[src/rtl/shift_reg_pkg.sv]
// shift_reg_pkg
//   Shared constants for the universal shift register.
//   MODE_* : encoding of the 2-bit mode input (full decode).
package shift_reg_pkg;

  localparam logic [1:0] MODE_HOLD = 2'b00;
  localparam logic [1:0] MODE_FWD  = 2'b01;
  localparam logic [1:0] MODE_REV  = 2'b10;
  localparam logic [1:0] MODE_LOAD = 2'b11;

endpackage

[src/rtl/shift_frame_cnt.sv]
// shift_frame_cnt
//   Frame counter for the universal shift register. Raises frame_done for one
//   cycle after every DEPTH-th shift, counted since the last clear or load.
//   Ports:
//     clk        rising-edge clock
//     clear      synchronous active-high reset
//     shift      a forward or reverse shift happens on this edge
//     load       a parallel load happens on this edge (restarts the frame)
//     frame_done one-cycle pulse after the wrapping shift
module shift_frame_cnt #(
  parameter int DEPTH = 4
) (
  input  logic clk,
  input  logic clear,
  input  logic shift,
  input  logic load,
  output logic frame_done
);

  localparam int CW = (DEPTH > 1) ? $clog2(DEPTH) : 1;
  localparam logic [CW-1:0] RELOAD = CW'(DEPTH - 1);

  // Down-counter of shifts remaining in the current frame; terminal count 0
  // marks the wrapping shift.
  logic [CW-1:0] remain;

  always_ff @(posedge clk) begin
    if (clear || load) begin
      remain     <= RELOAD;
      frame_done <= 1'b0;
    end else if (shift) begin
      if (remain == '0) begin
        remain     <= RELOAD;
        frame_done <= 1'b1;
      end else begin
        remain     <= remain - 1'b1;
        frame_done <= 1'b0;
      end
    end else begin
      frame_done <= 1'b0;
    end
  end

endmodule

[src/rtl/shift_reg_universal.sv]
// shift_reg_universal
//   DEPTH-stage, WIDTH-bit-per-stage universal shift register: hold, forward
//   shift, reverse shift, parallel load, parallel read.
//   Build option: define SHIFT_FRAME_CNT_EN to implement the frame counter;
//   otherwise frame_done is tied low.
//   Ports:
//     clk, clear        clock, synchronous active-high reset
//     en                clock enable (low = hold everything)
//     mode              00 hold, 01 forward, 10 reverse, 11 load
//     sin_f / sin_r     serial inputs into stage 0 / stage DEPTH-1
//     pin / pout        parallel data, stage i at [i*WIDTH +: WIDTH]
//     sout_f / sout_r   stage DEPTH-1 / stage 0
//     frame_done        pulse after every DEPTH-th shift
module shift_reg_universal
  import shift_reg_pkg::*;
#(
  parameter int WIDTH = 1,
  parameter int DEPTH = 4
) (
  input  logic                   clk,
  input  logic                   clear,
  input  logic                   en,
  input  logic [1:0]             mode,
  input  logic [WIDTH-1:0]       sin_f,
  input  logic [WIDTH-1:0]       sin_r,
  input  logic [DEPTH*WIDTH-1:0] pin,
  output logic [WIDTH-1:0]       sout_f,
  output logic [WIDTH-1:0]       sout_r,
  output logic [DEPTH*WIDTH-1:0] pout,
  output logic                   frame_done
);

  logic [WIDTH-1:0] q [DEPTH];
  logic [WIDTH-1:0] d [DEPTH];

  for (genvar gi = 0; gi < DEPTH; gi++) begin : g_stage
    logic [WIDTH-1:0] fwd_src;
    logic [WIDTH-1:0] rev_src;

    if (gi == 0) begin : g_head
      assign fwd_src = sin_f;
    end else begin : g_mid_f
      assign fwd_src = q[gi-1];
    end

    if (gi == DEPTH - 1) begin : g_tail
      assign rev_src = sin_r;
    end else begin : g_mid_r
      assign rev_src = q[gi+1];
    end

    assign d[gi] = (mode == MODE_FWD)  ? fwd_src :
                   (mode == MODE_REV)  ? rev_src :
                   (mode == MODE_LOAD) ? pin[gi*WIDTH +: WIDTH] :
                                         q[gi];

    assign pout[gi*WIDTH +: WIDTH] = q[gi];
  end

  always_ff @(posedge clk) begin
    if (clear) begin
      for (int i = 0; i < DEPTH; i++) q[i] <= '0;
    end else if (en) begin
      for (int i = 0; i < DEPTH; i++) q[i] <= d[i];
    end
  end

  assign sout_f = q[DEPTH-1];
  assign sout_r = q[0];

`ifdef SHIFT_FRAME_CNT_EN
  logic do_shift;
  logic do_load;

  assign do_shift = en && ((mode == MODE_FWD) || (mode == MODE_REV));
  assign do_load  = en && (mode == MODE_LOAD);

  shift_frame_cnt #(.DEPTH(DEPTH)) u_frame_cnt (
    .clk        (clk),
    .clear      (clear),
    .shift      (do_shift),
    .load       (do_load),
    .frame_done (frame_done)
  );
`else
  assign frame_done = 1'b0;
`endif

endmodule

[config.mk]
export PLATFORM = ihp-sg13g2
export DESIGN_NAME = shift_reg_universal
export DESIGN_NICKNAME = d
export VERILOG_FILES = /design/src/rtl/shift_reg_pkg.sv /design/src/rtl/shift_frame_cnt.sv /design/src/rtl/shift_reg_universal.sv
export SDC_FILE = /design/constraint.sdc
export NUM_CORES = 1
export LEC_CHECK = 0
export BUFFER_PORTS_ARGS = -buffer_cell sg13g2_buf_2
export CORE_AREA = 30 30 93 96
export CTS_CLUSTER_SIZE = 5
export DETAILED_ROUTE_END_ITERATION = 7
export DIE_AREA = 0 0 123 126
export GPL_ROUTABILITY_DRIVEN = 0
export PLACE_DENSITY = 0.31
export SLEW_MARGIN = 20
export SYNTH_ARGS = -nofsm -noshare
export SYNTH_HDL_FRONTEND = slang
export SYNTH_SLANG_ARGS = --single-unit
[constraint.sdc]
create_clock -name clk -period 0.84 [get_ports clk]
set_clock_uncertainty 0.2 [all_clocks]
set_input_delay 0.126 -clock clk [delete_from_list [all_inputs] [get_ports clk]]
set_output_delay 0.126 -clock clk [all_outputs]
set_load 0.01 [all_outputs]
==> metrics.md, run 1 <==
| Metric | Value |
|---|---|
| Initial Utilization | 12.9% |
| CTS tree | done |
| Crit Path Max Fanout | 5 |
| Critical path class | primary input to flip-flop |
| Iter 0 DRT Violations | 14 |
| Post-synth top cells | nand3_1, buf_1, dfrbpq_1 |
| Post-route ant nets | 0 |
| RSZ-0062 raised after global routing | no |
| Fin crit period | 797 ps |
| Sequential-to-total area share from yosys stat | a little under two fifths |
| Max-fanout violation count | 0 |
| Critical Path End Type | flip-flop |
| # rows | 17 |
| Yosys top cell by area | dfrbpq_1 |
| Antenna diodes | 0 |
| Fin. Hold Viols | 0 |
| Fmax | about 1.3 GHz |
| I/O Buffers | 16 |
| Post-synthesis average cell area | 14.4 um^2 |
| Peak supply drop | around 2.1 mV |
| PD cells | between 600 and 700 nW/um^2 |
| Residual DRC | 0 |
| Top-count cell post-synth | nand3_1 |
| Avg WL per Cell | approximately 25 um |
| Vias in the first global route | around 380 |
| Top cell type's share of synthesized area | a little under two fifths |
| Post-Synthesis Cells | 36 |
| Largest register FFs | 4 |
| DR pass1 iterations | 2 |
| TritonCTS buffer count | 3 |
| Number of antenna violations at the first check in global routing | 0 |
| R2R depth | 3 |
| Core ar. | roughly 4000 um^2 |
| CTS Buffer Depth | 2 |
| Top reg by flops | q |
| Area grow syn2layout | 51.0% |
| Clock transition at path regs | 30 ps |
| Synth top area cells | dfrbpq_1, nand3_1, mux2_2, nand3b_1, buf_1 |
| I/O Pins | 18 |
| Layout cell share with drive strength beyond 1 | 43.1% |
| WHS | approximately 73 ps |
| Via density per instance | approximately 4.7 |
| Hold depth | 4 |
| Synth Warn # | 1 |
| CTS Root Cell | buf_2 |
| Top Registers | q: 4 flops |
| CP Launch Type | primary input |
| H-tree depth | 1 |
| Clock Latency Late Sink | roughly 140 ps |
| Area post-placement | roughly 740 um^2 |
| Die height | 126 um |
| Nets | 78 |
| Worst Path Required | approximately 660 ps |
| WP data arrival | 620 ps |
| CTS sink cnt | 4 |
| GRT Resource Usage Total | 1.61% |
| Synthesized cell area | between 500 and 600 um^2 |
| Worst hold path type | primary input to flip-flop |
| Ys flop type | dfrbpq_1 |
| Grt total ovfl | 0 |
| Tapcells | 0 |
| Pin count of the biggest net entering global routing | 6 |
| Period utilization | 94.9% |
| First-pass GRT wire length | between 2000 and 2500 um |
| Final Cell Area | slightly below 800 um^2 |
| Tightest Pin Transition | ~110 ps |
| Slew HR | a little over nine tenths |
| Outcome | complete, no violations |
| Post-synthesis cell type count | 15 |
| Vias post-DR | 305 |
| Routed Wire Length | approximately 1600 um |
| Leak | between 200 and 250 nW |
| Die width | 123 um |
| Fin util | 19.5% |
| Final setup fails | 0 |
| Die area | around 15000 um^2 |
| Count of pins over their slew limit | 0 |
| #FFs+latches synth | 4 |
| Detailed placement HPWL | ~1400 um |
| Max_cap viols | 0 |
cell usage in the layout, fill, tap and decap left out, drive strengths merged:
cell         Yosys  routed
inv              1       1
nand2b           1       1
and2             1       1
nor2b            3       3
mux2             3       3
nand4            1       1
tiehi            1       4
dlygate4sd3      0       1
buf              5      30
o21ai            1       1
nand2            1       1
tielo            1       1
a221oi           1       1
dfrbpq           4       4
nand3            9       9
nand3b           3       3
metal layers:
layer   share of wire, %  vias up  track usage [%]  wire length [um]
Metal4                 0        0                0                 0
Metal3                45        0             2.41               732
Metal2                55      126             4.27               906
Metal5                 0        -                0                 0
Metal1                 -      179                -                 -
timing repair:
item | in CTS | in global routing
setup buffers | 0 | 1
hold buffers | 1 | 0
hold endpoints to repair | 1 | 0
endpoints found under the setup margin | 0 | 3
resized for setup | 0 | 2
worst max-delay path, stage by stage:
cell and delay, ps:
buf_2 70, o21ai_1 60, buf_2 100, a221oi_1 150, and2_1 110
kinds of logic (layout without fill, tap and decap cells):
| logic type | Yosys count | after routing | synth area share, % |
|---|---|---|---|
| other | 2 | 5 | 2.80 |
| AO/OA/AOI/OAI | 2 | 2 | 4.55 |
| AND/OR/NAND/NOR | 19 | 19 | 35.3 |
| buffers and inverters | 6 | 32 | 8.04 |
| multiplexers | 3 | 3 | 11.5 |
| flip-flops | 4 | 4 | 37.8 |
worst paths after layout:
kind                             end    start  slack, ps
worst max-delay path            q[3]  mode[0]         40
worst min-delay path            q[3]    sin_r         70
worst max register to register  q[3]     q[3]         60
worst min register to register  q[1]     q[0]        140
where the power goes:
| group | switching (mW) | internal (mW) |
|---|---|---|
| logic | 0.0376 | 0.0529 |
| clock network | 0.0485 | 0.0696 |
| registers | 0.00580 | 0.272 |
cell type report:
class	instances	area (um^2)
Tie cell	5	36.3
Clock buffer	3	27.2
Inverter	1	5.44
Sequential cell	4	200
Fill cell	311	3230
Timing Repair Buffer	28	249
Multi-Input combinational cell	24	267
stage by stage:
stage	setup TNS, ps	power (mW)	setup slack (ps)	cells
finish	0	0.487	43.1	65
global route	0	0.514	6.47	65
CTS	0	0.495	10.5	65
detailed placement	-350	0.368	-125	61
global placement	-404	0.369	-141	61
floorplan	0	0.318	50.5	39
(Power assumes the default switching activity.)
==> inputs of run 2 (changes only) <==
--- a/config.mk
+++ b/config.mk
@@ -12,6 +12,7 @@
 export DIE_AREA = 0 0 123 126
 export GPL_ROUTABILITY_DRIVEN = 0
 export PLACE_DENSITY = 0.31
+export SETUP_SLACK_MARGIN = 0.3
 export SLEW_MARGIN = 20
 export SYNTH_ARGS = -nofsm -noshare
 export SYNTH_HDL_FRONTEND = slang
==> run 2 against run 1 <==
  * The run now ends with negative hold slack unresolved
  * Core utilization increased by 1.2 points
  * Final area increased by 6.3%
  * Register-to-register slack about the same
  * Global-route usage decreased by 0.071 points
  * Critical path type is now flip-flop to flip-flop
  * Highest routed layer unchanged
==> metrics.md, run 2 (synthesis results as in run 1) <==
| Metric | Value |
|---|---|
| Outcome | complete, but fails checks |
| Failing checks | negative hold slack |
| # rows | 17 (unchanged) |
| Highest metal used | Metal3 |
| Worst Path Required | 670 ps (about the same) |
| Max-fanout violation count | 0 (unchanged) |
| I/O Pins | 18 (unchanged) |
| Worst setup path endpoint | q[3] |
| Clock Latency Late Sink | 140 ps (about the same) |
| First-pass GRT wire length | 2380 um (-4.1%) |
| WHS | -14.0 ps (-86.7 ps) |
| Via density per instance | 4.97 (+5.9%) |
| Area grow syn2layout | 60.5% |
| Initial Utilization | 12.9% (unchanged) |
| Switching fraction of total power | 19.0% (+0.14 points) |
| Die area | 15500 um^2 (unchanged) |
| Critical path class | flip-flop to flip-flop |
| CTS Buffer Depth | 2 (unchanged) |
| Fin. Hold Viols | 2 (+2) |
| DR pass1 iterations | 2 (unchanged) |
| Internal Power | 409 uW (+3.5%) |
| Fillers | 308 (-0.96%) |
| Peak supply drop | 2.40 mV (+12%) |
| Max_cap viols | 0 (unchanged) |
| Sequential share of power | 55.6% (-1.5 points) |
| RSZ-0062 raised after global routing | yes |
| Net Sw Power | 96.0 uW (+4.4%) |
| Die width | 123 um (unchanged) |
| Crit Path Max Fanout | 4 (-1) |
| CTS tree | done |
| Metal4 WL | 0 um (unchanged) |
| Count of pins over their slew limit | 0 (unchanged) |
| Pin count of the biggest net entering global routing | 7 (+1) |
| Core ar. | 4010 um^2 (unchanged) |
| Reg2reg setup slack | 60 ps (about the same) |
| Avg WL per Cell | 25.7 um (+2.0%) |
| Number of antenna violations at the first check in global routing | 0 (unchanged) |
| H-tree depth | 1 (unchanged) |
| Length of routed wiring on Metal2 | 858 um (-5.3%) |
| Iter 0 DRT Violations | 5 (-9) |
| Fin util | 20.8% (+1.2 points) |
| Period utilization | 92.3% (-2.6 points) |
| Vias post-DR | 308 (+0.98%) |
| Top Registers | q: 4 flops |
| TritonCTS buffer count | 3 (unchanged) |
| Combinational Power Share | 20.3% (+1.7 points) |
| Routed Wire Length | 1600 um (-2.7%) |
| Largest register FFs | 4 (unchanged) |
| Die height | 126 um (unchanged) |
| Clock Power Share | 24.1% (-0.2 points) |
| CTS sink cnt | 4 (unchanged) |
| Antenna diodes | 0 (unchanged) |
| Residual DRC | 0 (unchanged) |
| PD cells | 606 nW/um^2 (-2.4%) |
| Reg2reg start | q[2] |
| Tapcells | 0 (unchanged) |
| Detailed placement HPWL | 1400 um (about the same) |
| GRT Resource Usage Total | 1.54% (-0.071 points) |
| Slew HR | 95.2% (-0.30 points) |
| Nets | 75 (-3.8%) |
| Reg-to-reg endpoint | q[3] |
| Critical Path End Type | flip-flop |
| Setup ws final | 64.7 ps (+21.6 ps) |
| Grt total ovfl | 0 (unchanged) |
| Routed length on Metal3 | 736 um (+0.55%) |
| Leak | 201 nW (-0.21%) |
| Fmax | 1.29 GHz (+2.8%) |
| Critical path origin | q[2] |
| Commonest cells after routing, fill and taps aside | buf_2, nand3_1, buf_8, buf_1 |
| Commonest non-fill, non-tap cell in the layout | buf_2 |
| CP Launch Type | flip-flop |
| Tightest Pin Transition | 121 ps (+7.58 ps) |
| Fin crit period | 775 ps (-21.6 ps) |
| Layout cell share with drive strength beyond 1 | 50.0% (+6.9 points) |
| Final setup fails | 0 (unchanged) |
| Post-route ant nets | 0 (unchanged) |
| R2R depth | 3 (unchanged) |
| Top reg by flops | q |
| WP data arrival | 600 ps (-20 ps) |
| CTS Root Cell | buf_2 |
| I/O Buffers | 16 (unchanged) |
| Clock transition at path regs | 30 ps (about the same) |
| Worst hold path type | primary input to flip-flop |
| Pre-CTS setup slack | -74.4 ps (+51.0 ps) |
| Vias in the first global route | 349 (-7.2%) |
## run 2: per-layer routing
metal | up-vias | track usage, %
Metal2 | 133 | 3.94
Metal5 | - | 0
Metal3 | 0 | 2.41
Metal1 | 175 | -
Metal4 | 0 | 0
## run 2: timing repair
| action | in CTS | in global routing |
|---|---|---|
| endpoints found under the setup margin | 10 | 10 |
| hold endpoints to repair | 1 | 1 |
| setup buffers | 2 | 0 |
| resized for setup | 5 | 1 |
| pin swaps | 6 | 2 |
## run 2: how the worst min path moves through the flow
stage	start	end	slack (ps)	cells after the start
after CTS	sin_f	q[0]	-10	3
after detailed placement	q[0]	q[0]	140	2
final	sin_f	q[0]	-10	3
after global placement	q[2]	q[2]	130	2
after global routing	sin_f	q[0]	-7	3
after floorplan	clear	q[3]	40	2
## run 2: layout make-up
type                    instances  area, um^2  area share (%)
repair buffers                 25         290            34.9
tie cells                       5        36.3            4.36
flip-flops and latches          4         203            24.4
clock buffers                   3        27.2            3.27
inverters                       1        5.44           0.654
multi-input cells              24         270            32.5
## run 2: power by group through the flow
stage | clock [mW] | combinational (mW) | sequential, mW
2_1_floorplan | 0 | 0.0424 | 0.282
3_3_place_gp | 0 | 0.0862 | 0.283
3_5_place_dp | 0 | 0.0858 | 0.283
4_1_cts | 0.126 | 0.104 | 0.281
5_1_grt | 0.132 | 0.112 | 0.282
6_report | 0.122 | 0.102 | 0.281
## run 2: through the flow
step | instances | TNS [ps] | hold WS, ps | total power [mW] | cell area (um^2)
floorplan | 39 | 0 | 41.3 | 0.324 | 559
global placement | 57 | -333 | 134 | 0.369 | 717
detailed placement | 57 | -289 | 137 | 0.369 | 717
CTS | 62 | 0 | -11.9 | 0.512 | 831
global route | 62 | 0 | -7.18 | 0.527 | 833
finish | 62 | 0 | -14.0 | 0.505 | 833
## run 2: critical path, cell delays in order (launching register included)
cell and delay (ps):
dfrbpq_2 200, nor2b_1 40, a221oi_1 120, and2_1 100
==> inputs of run 3 (changes only) <==
==> constraint.sdc (replaced) <==
create_clock -name clk -period 0.84 [get_ports clk]
set_clock_uncertainty 0.2 [all_clocks]
set_input_delay 0.168 -clock clk [delete_from_list [all_inputs] [get_ports clk]]
set_output_delay 0.168 -clock clk [all_outputs]
set_load 0.01 [all_outputs]
==> run 3 against run 2 <==
  * The flow finishes with violations (negative setup slack)
  * Register-to-register slack worse by 20 ps
  * Maximum frequency down 10%
  * Global-route usage is 0.12 points higher
  * Final area up 12%
  * Critical path depth down 1
  * Worst setup slack lost 86 ps
  * Power is 8.2% higher
  * Sequential share of layout area fell by 2.7 points
  * Routed wire length increased by 6.5%
  * First-iteration DRC count grew to 2.8 times the previous value
  * Sequential power barely moved
  * Clock-buffer cell count increased by 1
  * Critical path type is now flip-flop to output port
==> metrics.md, run 3 (synthesis results as in run 1) <==
| Metric | Value |
|---|---|
| Total power | 546 uW (+8.2%) |
| Crit Path Max Fanout | 3 (-1) |
| Top reg by flops | q |
| Fmax | 1.16 GHz (-10%) |
| Routed Wire Length | 1700 um (+6.5%) |
| Slew HR | 94.9% (-0.30 points) |
| Final setup fails | 2 (+2) |
| Clock transition at path regs | 40 ps (about the same) |
| Nets | 78 (+4.0%) |
| Peak supply drop | 5.30 mV (+120%) |
| Via density per instance | 4.65 (-6.4%) |
| I/O Pins | 18 (unchanged) |
| Die width | 123 um (unchanged) |
| H-tree depth | 1 (unchanged) |
| First-pass GRT wire length | 2580 um (+8.4%) |
| Grt total ovfl | 0 (unchanged) |
| Clock Latency Late Sink | 140 ps (about the same) |
| Count of pins over their slew limit | 0 (unchanged) |
| Period utilization | 103% (+10 points) |
| Fillers | 292 (-5.2%) |
| Tapcells | 0 (unchanged) |
| DR pass1 iterations | 2 (unchanged) |
| Sum of negative setup slack | -42.7 ps (-42.7 ps) |
| Fin. Hold Viols | 0 (-2) |
| TritonCTS buffer count | 3 (unchanged) |
| Max-fanout violation count | 0 (unchanged) |
| GRT Resource Usage Total | 1.66% (+0.12 points) |
| CTS tree | done |
| Residual DRC | 0 (unchanged) |
| RSZ-0062 raised after global routing | yes |
| Commonest cells after routing, fill and taps aside | buf_2, buf_1, nand3_1 |
| Critical path class | flip-flop to output port |
| Core ar. | 4010 um^2 (unchanged) |
| CTS sink cnt | 4 (unchanged) |
| Area grow syn2layout | 80.1% |
| Fin crit period | 862 ps (+86.3 ps) |
| CTS Buffer Depth | 2 (unchanged) |
| Die area | 15500 um^2 (unchanged) |
| Outcome | complete, but fails checks |
| Number of antenna violations at the first check in global routing | 0 (unchanged) |
| Pin count of the biggest net entering global routing | 7 (unchanged) |
| PD cells | 585 nW/um^2 (-3.6%) |
| Critical Path End Type | output port |
| Worst Path Required | 470 ps (-200 ps) |
| Initial Utilization | 12.9% (unchanged) |
| Leak | 199 nW (-0.95%) |
| Setup ws final | -21.6 ps (-86.3 ps) |
| Iter 0 DRT Violations | 14 (+9) |
| Tightest Pin Transition | 129 ps (+7.57 ps) |
| Avg WL per Cell | 25.7 um (about the same) |
| Largest register FFs | 4 (unchanged) |
| Die height | 126 um (unchanged) |
| Failing checks | negative setup slack |
| Vias in the first global route | 334 (-4.3%) |
| Layout cell share with drive strength beyond 1 | 45.5% (-4.5 points) |
| Antenna diodes | 0 (unchanged) |
| Vias post-DR | 307 (-0.32%) |
| I/O Buffers | 16 (unchanged) |
| Max_cap viols | 0 (unchanged) |
| Post-route ant nets | 0 (unchanged) |
| Commonest non-fill, non-tap cell in the layout | buf_2 |
| WP data arrival | 490 ps (-110 ps) |
| Top Registers | q: 4 flops |
| Worst hold path type | primary input to flip-flop |
| CTS Root Cell | buf_2 |
| CP Launch Type | flip-flop |
| # rows | 17 (unchanged) |
run 3: cell count changes in the layout (fill, tap and decap cells not counted):
| cell | change |
|---|---|
| buf_1 | +6 |
| buf_2 | -4 |
| buf_16 | +2 |
| nor2b_1 | -1 |
| nor2b_2 | +1 |
run 3: worst max-delay path, cell delays in order (launching register included):
cell,delay (ps)
dfrbpq_2,190
buf_1,70
buf_2,80
run 3: timing repair:
action | CTS | global route
gates resized for setup | 12 | 0
setup buffers | 4 | 0
setup endpoints to repair | 10 | 10
hold buffers | 0 | 0
pin swaps | 6 | 0
run 3: final timing paths:
path,from,end,slack [ps],cells past startpoint
max reg2reg,q[2],q[3],40,3
min reg2reg,q[2],q[2],180,2
max,q[3],pout[3],-20,2
min,sin_f,q[0],30,3
run 3: metrics by stage:
stage               std cells  util [%]  area, um^2  worst slack, ps  hold slack (ps)
floorplan                  39         -         557             16.9             83.3
global placement           58      18.0         720             -148              139
detailed placement         58      18.0         720             -137              128
CTS                        66      23.3         934            -35.0             30.1
global route               66      23.3         934            -60.0             30.0
finish                     66      23.3         934            -21.6             29.6
run 3: area by class of cell:
| class | count | area [um^2] | area share (%) |
|---|---|---|---|
| clock buffers | 4 | 34.5 | 3.69 |
| inverters | 1 | 5.44 | 0.583 |
| multi-input cells | 24 | 274 | 29.3 |
| flip-flops and latches | 4 | 203 | 21.7 |
| tie cells | 5 | 36.3 | 3.88 |
| repair buffers | 28 | 381 | 40.8 |
run 3: routing by layer:
layer / vias to the layer above / wire length (um) / GRT usage, %
Metal1: 179 / - / -
Metal2: 128 / 827 / 3.32
Metal3: 0 / 872 / 3.29
Metal4: 0 / 0 / 0
Metal5: - / 0 / 0
run 3: where the power goes:
| group | internal, mW | switching, mW | total (mW) |
|---|---|---|---|
| Combinational | 0.0824 | 0.0409 | 0.123 |
| Sequential | 0.274 | 0.00646 | 0.280 |
| Clock | 0.0832 | 0.0596 | 0.143 |
| Total | 0.439 | 0.107 | 0.546 |
